<file path="src/rtl/pwm_gen_multi.sv">
// pwm_gen_multi: multi-channel PWM generator sharing one free-running period
// counter, with double-buffered (shadowed) period/mode/compare configuration.
// Optional feature macro: PWM_CENTER_ALIGN_EN builds center-aligned mode 11;
// without it mode 11 behaves as left-aligned and no center-bound logic exists.

module pwm_gen_multi #(
    parameter int CHANNELS = 4,
    parameter int WIDTH    = 16
) (
    input  logic                      clk,
    input  logic                      rst,
    input  logic                      pwm_en,
    input  logic [WIDTH-1:0]          period,
    input  logic [2*CHANNELS-1:0]     functions,
    input  logic [CHANNELS*WIDTH-1:0] compare1,
    input  logic [CHANNELS*WIDTH-1:0] compare2,
    input  logic                      update_req,
    output logic                      update_pending,
    output logic [WIDTH-1:0]          count_val,
    output logic                      period_tick,
    output logic [CHANNELS-1:0]       pwm_out
);

    // Active (working) copies of the configuration; channel logic reads only these.
    logic [WIDTH-1:0]          period_a;
    logic [2*CHANNELS-1:0]     functions_a;
    logic [CHANNELS*WIDTH-1:0] compare1_a;
    logic [CHANNELS*WIDTH-1:0] compare2_a;

    logic                      wrap;
    logic                      load;
    logic [CHANNELS-1:0]       pwm_nxt;

`ifdef PWM_CENTER_ALIGN_EN
    logic [CHANNELS-1:0][WIDTH:0] lo_a;
    logic [CHANNELS-1:0][WIDTH:0] hi_a;

    // Center window {hi, lo} in WIDTH+1 bits; a compare covering the whole
    // period saturates to the full window so the output stays high.
    function automatic logic [2*WIDTH+1:0] center_bounds(
        input logic [WIDTH-1:0] per,
        input logic [WIDTH-1:0] cmp
    );
        logic [WIDTH:0] span;
        logic [WIDTH:0] cmpx;
        logic [WIDTH:0] lo;
        logic [WIDTH:0] hi;
        span = {1'b0, per} + (WIDTH+1)'(1);
        cmpx = {1'b0, cmp};
        if (cmpx >= span) begin
            lo = '0;
            hi = span;
        end else begin
            lo = (span - cmpx) >> 1;
            hi = lo + cmpx;
        end
        return {hi, lo};
    endfunction
`endif

    // The wrap cycle is the period boundary; the tick is only meaningful while enabled.
    assign wrap        = pwm_en && (count_val == period_a);
    assign period_tick = wrap;

    // Disabled: track inputs continuously. Enabled: load only at the boundary,
    // either for a queued request or one arriving exactly on the wrap cycle.
    assign load = !pwm_en || (wrap && (update_pending || update_req));

    // Shadow-to-active transfer of period, modes and compares.
    always_ff @(posedge clk or posedge rst) begin
        if (rst) begin
            period_a    <= '0;
            functions_a <= '0;
            compare1_a  <= '0;
            compare2_a  <= '0;
        end else if (load) begin
            period_a    <= period;
            functions_a <= functions;
            compare1_a  <= compare1;
            compare2_a  <= compare2;
        end
    end

`ifdef PWM_CENTER_ALIGN_EN
    // Center bounds are precomputed at load so the per-cycle compare is cheap.
    always_ff @(posedge clk or posedge rst) begin
        if (rst) begin
            lo_a <= '0;
            hi_a <= '0;
        end else if (load) begin
            for (int i = 0; i < CHANNELS; i++) begin
                {hi_a[i], lo_a[i]} <= center_bounds(period, compare1[WIDTH*i +: WIDTH]);
            end
        end
    end
`endif

    // Pending flag: set by a request, cleared by the load that consumes it.
    always_ff @(posedge clk or posedge rst) begin
        if (rst) begin
            update_pending <= 1'b0;
        end else if (load) begin
            update_pending <= 1'b0;
        end else if (update_req) begin
            update_pending <= 1'b1;
        end
    end

    // Shared timebase: counts 0..period_a, holds while disabled.
    always_ff @(posedge clk or posedge rst) begin
        if (rst) begin
            count_val <= '0;
        end else if (pwm_en) begin
            count_val <= wrap ? '0 : count_val + WIDTH'(1);
        end
    end

    // Per-channel duty decision from the current count and the active compares.
    always_comb begin
        pwm_nxt = '0;
        for (int i = 0; i < CHANNELS; i++) begin
            case (functions_a[2*i +: 2])
                2'b01: pwm_nxt[i] = (count_val >= compare1_a[WIDTH*i +: WIDTH]);
                2'b10: pwm_nxt[i] = (count_val >= compare1_a[WIDTH*i +: WIDTH]) &&
                                    (count_val <  compare2_a[WIDTH*i +: WIDTH]);
`ifdef PWM_CENTER_ALIGN_EN
                2'b11: pwm_nxt[i] = ({1'b0, count_val} >= lo_a[i]) &&
                                    ({1'b0, count_val} <  hi_a[i]);
`endif
                default: pwm_nxt[i] = (count_val < compare1_a[WIDTH*i +: WIDTH]);
            endcase
        end
    end

    // Registered outputs, frozen while disabled.
    always_ff @(posedge clk or posedge rst) begin
        if (rst) begin
            pwm_out <= '0;
        end else if (pwm_en) begin
            pwm_out <= pwm_nxt;
        end
    end

endmodule

</file>
<file path="config.mk">
export PLATFORM = asap7
export DESIGN_NAME = pwm_gen_multi
export DESIGN_NICKNAME = d
export VERILOG_FILES = /design/src/rtl/pwm_gen_multi.sv
export SDC_FILE = /design/constraint.sdc
export NUM_CORES = 1
export LEC_CHECK = 0
export BUFFER_PORTS_ARGS = -buffer_cell BUFx2_ASAP7_75t_R
export CELL_PAD_IN_SITES_DETAIL_PLACEMENT = 1
export CELL_PAD_IN_SITES_GLOBAL_PLACEMENT = 1
export CORE_ASPECT_RATIO = 1.75
export CORE_MARGIN = 1.2
export CORE_UTILIZATION = 35
export CORNER = BC
export CTS_CLUSTER_SIZE = 10
export DETAILED_ROUTE_END_ITERATION = 12
export PLACE_DENSITY = 0.63
export SLEW_MARGIN = 20
export SYNTH_ARGS = -nofsm -noshare
export SYNTH_HDL_FRONTEND = slang
export SYNTH_SLANG_ARGS = --single-unit
</file>
<file path="constraint.sdc">
# times in ps, capacitances in fF
create_clock -name clk -period 670 [get_ports clk]
set_input_delay 134 -clock clk [delete_from_list [all_inputs] [get_ports clk]]
set_output_delay 134 -clock clk [all_outputs]
set_load 1 [all_outputs]
</file>
==> results by group, run 1 <==
Logic synthesis
  – Seq cells post-synth: ~170
  – Post-Syn Instances: roughly 920
  – Sequential share of the synthesized area: 0.459
  – Ranking of synthesized cells by area: DFFASRHQNx1 (46%), AO21x1 (10%), NOR2x1 (9.5%)
  – Share of the synthesized area in the top cell type: 0.459
  – Synth area leader: DFFASRHQNx1
  – Unique masters post-synth: 32
  – Synthesized cell area: between 100 and 150 sq um
  – Syn. warnings: 1
  – Avg Synthesized Cell Area: approximately 0.15 sq um

Place
  – Placed cells: 1409
  – IO Port Bufs: between 150 and 200
  – GPL Wtd Cong: approximately 0.54
  – DP Wirelength: around 2700 um

Floorplanning
  – Die height: between 20 and 30 um
  – Num rows: 98
  – Die ar.: about 500 sq um
  – # IOs: roughly 180
  – Initial Util: 0.354
  – Core area: 403 sq um
  – Die Wd: ~18 um

Clocking
  – Clk buf depth: 2
  – CTS Buf Count: 17
  – CTS Hold Bufs: 0
  – Setup bufs post-CTS: 0
  – CTS tree: done
  – Clock latency on the worst-skew pair: 62 ps
  – Clk sinks: 173
  – H-tree depth: 4
  – Resize count post-CTS: 0
  – Clk pin slew, worst setup/hold paths: ~12 ps
  – Root Buffer Master: BUFx8

Drt
  – M4 Wirelength: 285 um
  – Detail Route Antenna Nets: 0
  – Via density: between 7 and 8
  – Vias after detailed routing: roughly 10000
  – Starting DRT DRC Count: between 200 and 250
  – DR WL/cell: 2.65 um
  – Remaining DRCs: 0
  – 1st-pass router iterations: 4
  – Post-Route WL: 3820 um
  – WL M3: a little under 2000 um
  – M2 WL: about 1400 um

Timing
  – Worst-Margin Slew: 208 ps
  – Post-layout min period: between 500 and 600 ps
  – Max transition margin: 0.351
  – Max Transition Viols Final: 0
  – Hold Vio Cnt, Final: 0
  – Clock Skew: 5.58 ps
  – Final setup viols: 0
  – Max Fclk: ~2.0 GHz
  – RSZ-0062 raised after global routing: false
  – Fin Hold WS: between 50 and 60 ps
  – Setup TNS: 0 ps
  – Crit share post-route: 0.762

Setup path
  – Crit path largest cell delay: ~90 ps
  – Slowest-stage cell, CP: DFFASRHQNx1
  – CP most frequent cell: INVx1
  – Crit Path Class: reg -> out
  – Setup crit end kind: output pin
  – Startpoint Class: register
  – Required @ worst endpoint: about 540 ps
  – CP max FO: 18
  – Crit path arrival time: roughly 380 ps
  – Worst path cell trace: INVx1, AO222x2, OR4x1, INVx1, BUFx2

Pwr
  – Power, Total: 1290 uW
  – Sw frac: 0.330
  – Pwr Density: about 7500 nW/um^2
  – Worst vdd ir: between 2000 and 3000 uV
  – Seq pwr share: 0.328
  – Clock power frac: 0.354
  – P_sw: 427 uW
  – Combinational power share: 0.318
  – Cell-internal power: 867 uW
  – Leak: around 0.08 uW

Run status
  – Status: complete, no violations

Finish
  – Nets: about 1400
  – Non-filler instance count after layout: between 1000 and 1500
  – Commonest cells after routing, fill and taps aside: BUFx2 (177), DFFASRHQNx1 (173), TIEHIx1 (173)
  – # fillers: roughly 2500
  – Most common cell after layout, fill and taps aside: BUFx2
  – Share of cells above drive strength 1: 0.327
  – Antenna fix cells: 0
  – Layout Area Growth over Synthesis: 20.7%
  – Fin util: 0.428

Flow run
  – Max-Cap Viols: 0

Global routing
  – Largest net degree at the start of global routing: between 150 and 200
  – Vias in the first global route: about 9500
  – Total grt overflow: 0
  – GRT Total Usage: 0.0888
  – First-pass GRT wire length: ~5700 um

Min path
  – Hold Crit Class: reg -> reg
==> per-layer routing <==
metal | track usage | share of wire | vias up
M4 | 0.0270 | 0.075 | 92
M6 | 0 | 0 | 0
M1 | - | - | 3713
M7 | 0 | 0 | -
M2 | 0.187 | 0.38 | 5876
M5 | 0.0279 | 0.035 | 2
M3 | 0.189 | 0.52 | 524
==> stage by stage <==
step                      area, sq um  worst slack (ps)
after floorplan                   150               210
after global placement            164               203
after detailed placement          164               199
after CTS                         172               155
after global routing              172               145
final                             172               160
==> kinds of logic after synthesis <==
kind of cell,Yosys count,share of synthesized area
xor+xnor,66,0.0741
fa+ha+maj,16,0.0147
flops,173,0.459
simple gates,239,0.148
other cells,1,0.000306
compound gates,323,0.251
buf+inv,106,0.0525
==> sequential cells by signal, summed over array words and instances, names as in the netlist <==
signal and cells:
compare1_a 64, compare2_a 64, count_val 16, functions_a 8, period_a 16, pwm_out 4
update_pending 1
==> Yosys cell counts, drive strengths merged <==
cell	n
AND2	25
AND3	11
AND4	4
AO21	165
AO211	4
AO22	33
AO221	22
AO222	5
AOI21	9
AOI22	12
BUF	65
DFFASRHQN	173
INV	41
MAJ	16
NAND2	14
NOR2	155
OA21	4
OA211	49
OA22	4
OA222	12
OAI21	3
OAI22	1
OR2	7
OR3	14
OR4	6
OR5	3
TIEHI	1
XNOR2	56
XOR2	10
==> path summary, 6_finish.rpt <==
check                               start        endpoint  slack (ps)  depth (start not counted)
hold reg to reg            compare2_a[48]  compare2_a[48]          54                          2
setup / recovery             count_val[8]     period_tick         160                          5
min in group asynchronous             rst  compare2_a[25]          93                          2
max in group asynchronous             rst  compare1_a[56]         435                          4
hold / removal             compare2_a[48]  compare2_a[48]          54                          2
setup reg to reg             count_val[8]  compare2_a[55]         179                          8
==> critical path: cells and delay by family, from the launching register on <==
family                 cells  cell delay (ps)
flip-flops                 1               90
AO/OA/AOI/OAI              1               49
AND/OR/NAND/NOR            1               61
buffers and inverters      3              109
==> final cells by class <==
cell class | count | area, sq um | share of cell area
Tap cell | 196 | 5.72 | 0.0332
Tie cell | 173 | 7.57 | 0.0439
Multi-Input combinational cell | 644 | 69.7 | 0.404
Inverter | 41 | 1.82 | 0.0106
Clock buffer | 22 | 6.36 | 0.0369
Sequential cell | 173 | 65.6 | 0.381
Timing Repair Buffer | 184 | 14.5 | 0.0842
Clock inverter | 9 | 1.08 | 0.00626
==> power groups by stage <==
stage | Clock (uW) | Sequential (uW) | Combinational, uW
6_report | 458 | 425 | 412
5_1_grt | 477 | 428 | 430
4_1_cts | 465 | 425 | 412
3_5_place_dp | 0 | 431 | 411
3_3_place_gp | 0 | 431 | 407
2_1_floorplan | 0 | 414 | 344
Note: power is estimated with default switching activity, not from simulation.
==> run 2: changes to the inputs <==
clock period = 520 ps   (was 670 ps; I/O delays follow)
==> results by group, run 2 (same netlist as run 1, synthesis figures left out) <==
Run status
  – Status: complete, no violations

Drt
  – M2 WL: 1480 um (+3.5%)
  – WL M3: 1950 um (-0.76%)
  – Post-Route WL: 3870 um (+1.2%)
  – Remaining DRCs: 0 (unchanged)
  – Detail Route Antenna Nets: 0 (unchanged)
  – Vias after detailed routing: 10300 (+1.3%)
  – 1st-pass router iterations: 4 (unchanged)
  – Via density: 7.14 (+0.91%)
  – DR WL/cell: 2.67 um (+0.80%)
  – Starting DRT DRC Count: 268 (+17%)
  – M4 Wirelength: 286 um (+0.35%)

Floorplanning
  – Num rows: 98 (unchanged)
  – Die height: 29.1 um (unchanged)
  – Initial Util: 0.354 (unchanged)
  – # IOs: 178 (unchanged)
  – Core area: 403 sq um (unchanged)
  – Die ar.: 515 sq um (unchanged)
  – Die Wd: 17.7 um (unchanged)

Min path
  – Hold Crit Class: in -> reg

Timing
  – Fin Hold WS: 52.1 ps (-1.49 ps)
  – Crit share post-route: 0.876
  – Max Fclk: roughly 2.2 GHz
  – Final setup viols: 0 (unchanged)
  – Post-layout min period: around 460 ps
  – Clock Skew: 7.19 ps (+1.61 ps)
  – Setup TNS: 0 ps (unchanged)
  – RSZ-0062 raised after global routing: false
  – Worst-Margin Slew: 218 ps (+10.4 ps)
  – Hold Vio Cnt, Final: 0 (unchanged)
  – Max transition margin: 0.318 (-0.0324)
  – Max Transition Viols Final: 0 (unchanged)

Finish
  – Area of the multi-input gates: 69.7 sq um (unchanged)
  – Post-route design area: 173 sq um (+0.19%)
  – Layout Area Growth over Synthesis: 20.9%
  – # fillers: 2462 (-0.69%)
  – Most common cell after layout, fill and taps aside: BUFx2
  – Antenna fix cells: 0 (unchanged)
  – FF+latch area: 65.6 sq um (unchanged)
  – Non-filler instance count after layout: 1447 (+0.35%)
  – Share of cells above drive strength 1: 0.330 (+0.00269)
  – Nets: 1395 (+0.36%)
  – Commonest cells after routing, fill and taps aside: BUFx2 (178), DFFASRHQNx1 (173), TIEHIx1 (173)
  – Top flop regs: compare1_a x64, compare2_a x64

Clocking
  – CTS tree: done
  – Root Buffer Master: BUFx8
  – H-tree depth: 4 (unchanged)
  – Clk sinks: 173 (unchanged)
  – Clk pin slew, worst setup/hold paths: 14 ps (+2 ps)
  – Resize count post-CTS: 0 (unchanged)
  – CTS Buf Count: 17 (unchanged)
  – Setup bufs post-CTS: 0 (unchanged)
  – CTS Hold Bufs: 0 (unchanged)
  – Clk buf depth: 2 (unchanged)
  – Clock latency on the worst-skew pair: 63 ps (about the same)

Place
  – Placed cells: 1415 (+0.43%)
  – DP Wirelength: 2700 um (+1.6%)
  – IO Port Bufs: 177 (unchanged)
  – GPL Wtd Cong: 0.537 (-0.63%)
  – Placed instance area: 165 sq um (+0.46%)

Pwr
  – P_sw: 545 uW (+28%)
  – Leak: 0.0809 uW (+0.64%)
  – Seq pwr share: 0.324 (-0.004)
  – Cell-internal power: 1130 uW (+31%)
  – Power, Total: 1680 uW (+30%)
  – Combinational power share: 0.320 (+0.002)
  – Clock power frac: 0.356 (+0.002)
  – Pwr Density: 9710 nW/um^2 (+29%)
  – Worst vdd ir: 3780 uV (+31%)
  – Sw frac: 0.325 (-0.00515)

Setup path
  – Setup crit end kind: register
  – CP max FO: 123 (+105)
  – Crit Path Class: reg -> reg
  – Required @ worst endpoint: 573 ps (+37 ps)
  – Startpoint Class: register
  – Crit path arrival time: 509 ps (+132 ps)

Global routing
  – First-pass GRT wire length: 5670 um (+0.35%)
  – Vias in the first global route: 9637 (+1.2%)
  – Total grt overflow: 0 (unchanged)
  – GRT Total Usage: 0.0890 (+0.000194)
  – Largest net degree at the start of global routing: 127 (-26%)

Flow run
  – Max-Cap Viols: 0 (unchanged)
-- run 2: cell types whose count changed in the layout (fill, tap and decap cells not counted) --
cell / delta
BUFx6f: +4
BUFx3: +2
BUFx8: +2
INVx3: -2
INVx4: +2
INVx5: -2
BUFx16f: -1
BUFx2: +1
CKINVDCx6p67: -1
-- run 2: cell type report --
type                            count  share of cell area
Tap cell                          196              0.0331
Tie cell                          173              0.0438
Clock inverter                      6             0.00321
Inverter                           41              0.0106
Timing Repair Buffer              189              0.0865
Clock buffer                       25              0.0393
Sequential cell                   173               0.380
Multi-Input combinational cell    644               0.404
-- run 2: metal layers --
layer	track usage	up-vias	part of all wire
M5	0.0281	0	0.036
M7	0	-	0
M6	0	0	0
M4	0.0273	95	0.074
M1	-	3723	-
M3	0.186	523	0.51
M2	0.192	5995	0.38
-- run 2: critical path: stages, from the launching register on --
cell and delay [ps]:
DFFASRHQNx1 79, INVx1 48, AO22x1 28, OR5x1 31, OR4x1 60, OAI21x1 36, BUFx24 28, BUFx24 25
NOR2x1 21, AO21x1 20
-- run 2: path summary, 6_finish.rpt --
check | from | to | slack (ps) | cells past startpoint
worst min register to register | compare2_a[16] | compare2_a[16] | 53 | 2
min in group asynchronous | rst | compare2_a[50] | 78 | 2
max in group asynchronous | rst | compare1_a[58] | 333 | 3
worst max-delay path | count_val[14] | compare1_a[23] | 64 | 9
worst min-delay path | compare2[36] | compare2_a[36] | 52 | 2
worst max register to register | count_val[14] | compare1_a[23] | 64 | 9
-- run 2: through the flow --
| stage | util | worst slack [ps] |
|---|---|---|
| after floorplan | - | 90.3 |
| after global placement | 0.409 | 110 |
| after detailed placement | 0.409 | 105 |
| after CTS | 0.427 | 60.7 |
| after global routing | 0.429 | 47.0 |
| final | 0.429 | 64.5 |
-- run 2: power by group through the flow --
stage / Sequential, uW / Clock (uW) / Combinational [uW]
2_1_floorplan: 533 / 0 / 443
3_3_place_gp: 552 / 0 / 529
3_5_place_dp: 552 / 0 / 532
4_1_cts: 545 / 605 / 534
5_1_grt: 549 / 622 / 557
6_report: 544 / 597 / 536
==> run 3: changes to the inputs <==
BUFFER_PORTS_ARGS = -buffer_cell BUFx4_ASAP7_75t_R   (was -buffer_cell BUFx2_ASAP7_75t_R)
==> results by group, run 3 (same netlist as run 1, synthesis figures left out) <==
Clocking
  – Clock latency on the worst-skew pair: 62 ps (about the same)
  – Resize count post-CTS: 0 (unchanged)
  – Root Buffer Master: BUFx8
  – CTS Buf Count: 17 (unchanged)
  – Setup bufs post-CTS: 0 (unchanged)
  – H-tree depth: 4 (unchanged)
  – Clk sinks: 173 (unchanged)
  – Clk buf depth: 2 (unchanged)
  – CTS Hold Bufs: 0 (unchanged)
  – CTS tree: done
  – Clk pin slew, worst setup/hold paths: 13 ps (about the same)

Setup path
  – R2r startpoint: count_val[2]
  – Setup crit end kind: output pin
  – CP max FO: 23 (-81%)
  – Crit path arrival time: 331 ps (-177 ps)
  – Startpoint Class: register
  – Required @ worst endpoint: 416 ps (-157 ps)
  – Reg2Reg Setup Slack: 104 ps (+40 ps)
  – Crit Path Class: reg -> out
  – Crit path from: count_val[2]

Min path
  – Hold Crit Class: reg -> reg
  – Worst hold start: compare2_a[16]

Global routing
  – Vias in the first global route: 9515 (-1.3%)
  – First-pass GRT wire length: 5650 um (-0.39%)
  – Top Usage Layer GRT: M3
  – M4 Resource Use GR: 0.0300 (+0.00268)
  – Largest net degree at the start of global routing: 93 (-27%)
  – M2 GRT Util: 0.188 (-0.00422)
  – Total grt overflow: 0 (unchanged)
  – Global Route M3 Usage: 0.189 (+0.00317)
  – GRT Total Usage: 0.0892 (+0.000257)

Finish
  – Fin util: 0.442 (+0.0131)
  – Nets: 1397 (+0.14%)
  – Layout Area Growth over Synthesis: 24.6%
  – Top flop regs: compare1_a x64, compare2_a x64
  – # fillers: 2492 (+1.2%)
  – Most common cell after layout, fill and taps aside: BUFx4
  – Commonest cells after routing, fill and taps aside: BUFx4 (177), DFFASRHQNx1 (173), TIEHIx1 (173)
  – Share of cells above drive strength 1: 0.332 (+0.00160)
  – Antenna fix cells: 0 (unchanged)

Timing
  – Max Fclk: 2.30 GHz (+4.6%)
  – Final setup viols: 0 (unchanged)
  – Clock Skew: 5.67 ps (-1.52 ps)
  – Worst-Margin Slew: 225 ps (+6.86 ps)
  – Crit share post-route: 0.837 (-0.0386)
  – Fin Hold WS: 53.2 ps (+1.08 ps)
  – Post-layout min period: 435 ps (-20.1 ps)
  – Hold Vio Cnt, Final: 0 (unchanged)
  – Max Transition Viols Final: 0 (unchanged)
  – Max transition margin: 0.297 (-0.0215)
  – Setup TNS: 0 ps (unchanged)
  – RSZ-0062 raised after global routing: false

Place
  – IO Port Bufs: 177 (unchanged)
  – DP Wirelength: 2740 um (+1.5%)
  – GPL Wtd Cong: 0.541 (+0.74%)

Drt
  – 1st-pass router iterations: 4 (unchanged)
  – Starting DRT DRC Count: 234 (-13%)
  – Vias after detailed routing: 10400 (+0.23%)
  – Remaining DRCs: 0 (unchanged)
  – DR WL/cell: 2.66 um (-0.47%)
  – Detail Route Antenna Nets: 0 (unchanged)
  – Post-Route WL: 3860 um (-0.26%)
  – Via density: 7.14 (about the same)

Floorplanning
  – Die Wd: 17.7 um (unchanged)
  – Initial Util: 0.354 (unchanged)
  – Num rows: 98 (unchanged)
  – Die ar.: 515 sq um (unchanged)
  – # IOs: 178 (unchanged)
  – Die height: 29.1 um (unchanged)
  – Core area: 403 sq um (unchanged)

Run status
  – Status: complete, no violations

Pwr
  – Leak: 0.0859 uW (+6.2%)
  – Pwr Density: 9460 nW/um^2 (-2.6%)
  – Power, Total: 1680 uW (+0.39%)
  – Worst vdd ir: 3670 uV (-3.0%)

Flow run
  – Max-Cap Viols: 0 (unchanged)
[run 3: changes by cell type in the layout (fill, tap and decap cells not counted), moves of 2 or more]
cell	change
BUFx2	-177
BUFx24	-2
BUFx3	+4
BUFx4	+177
BUFx8	-3
CKINVDCx5p33	+4
INVx4	-2
INVx5	+3
[run 3: layer usage]
layer / vias to the layer above / wire [um]
M1: 3728 / -
M5: 4 / 135
M7: - / 0
M4: 105 / 345
M6: 0 / 3
M2: 6001 / 1400
M3: 522 / 1970
[run 3: where the power goes]
part	leakage [uW]	internal, uW	switching, uW	total, uW
registers	0.0200	465	78.9	544
logic	0.0589	315	243	558
clock network	0.00694	346	236	582
total	0.0859	1130	557	1680
[run 3: worst max-delay path, stage by stage, from the launching register on]
cell and delay (ps):
DFFASRHQNx1 46, INVx1 54, AO21x1 34, OR5x1 29, OR4x1 58, INVx1 24, BUFx4 24
[run 3: area by class of cell]
cell class,count,area (sq um),area share
clock buffer,21,6.02,0.0338
clock inverter,11,1.97,0.0111
inverter,41,1.82,0.0102
multi-input combinational,644,69.7,0.392
sequential,173,65.6,0.369
tap,196,5.72,0.0321
tie,173,7.57,0.0425
timing repair buffer,191,19.6,0.110
[run 3: through the flow]
stage / area, sq um / instances / worst slack (ps)
after floorplan: 150 / 1096 / 90.3
after global placement: 170 / 1418 / 109
after detailed placement: 170 / 1418 / 107
after CTS: 178 / 1450 / 80.4
after global routing: 178 / 1450 / 72.7
final: 178 / 1450 / 84.6
[run 3: path summary, 6_finish.rpt]
kind                                  endpoint  cells past startpoint
worst max-delay path               period_tick                      6
worst min-delay path            compare2_a[16]                      2
worst max register to register  compare2_a[38]                      8
worst min register to register  compare2_a[16]                      2
max in group asynchronous        compare1_a[9]                      3
min in group asynchronous       compare2_a[22]                      2
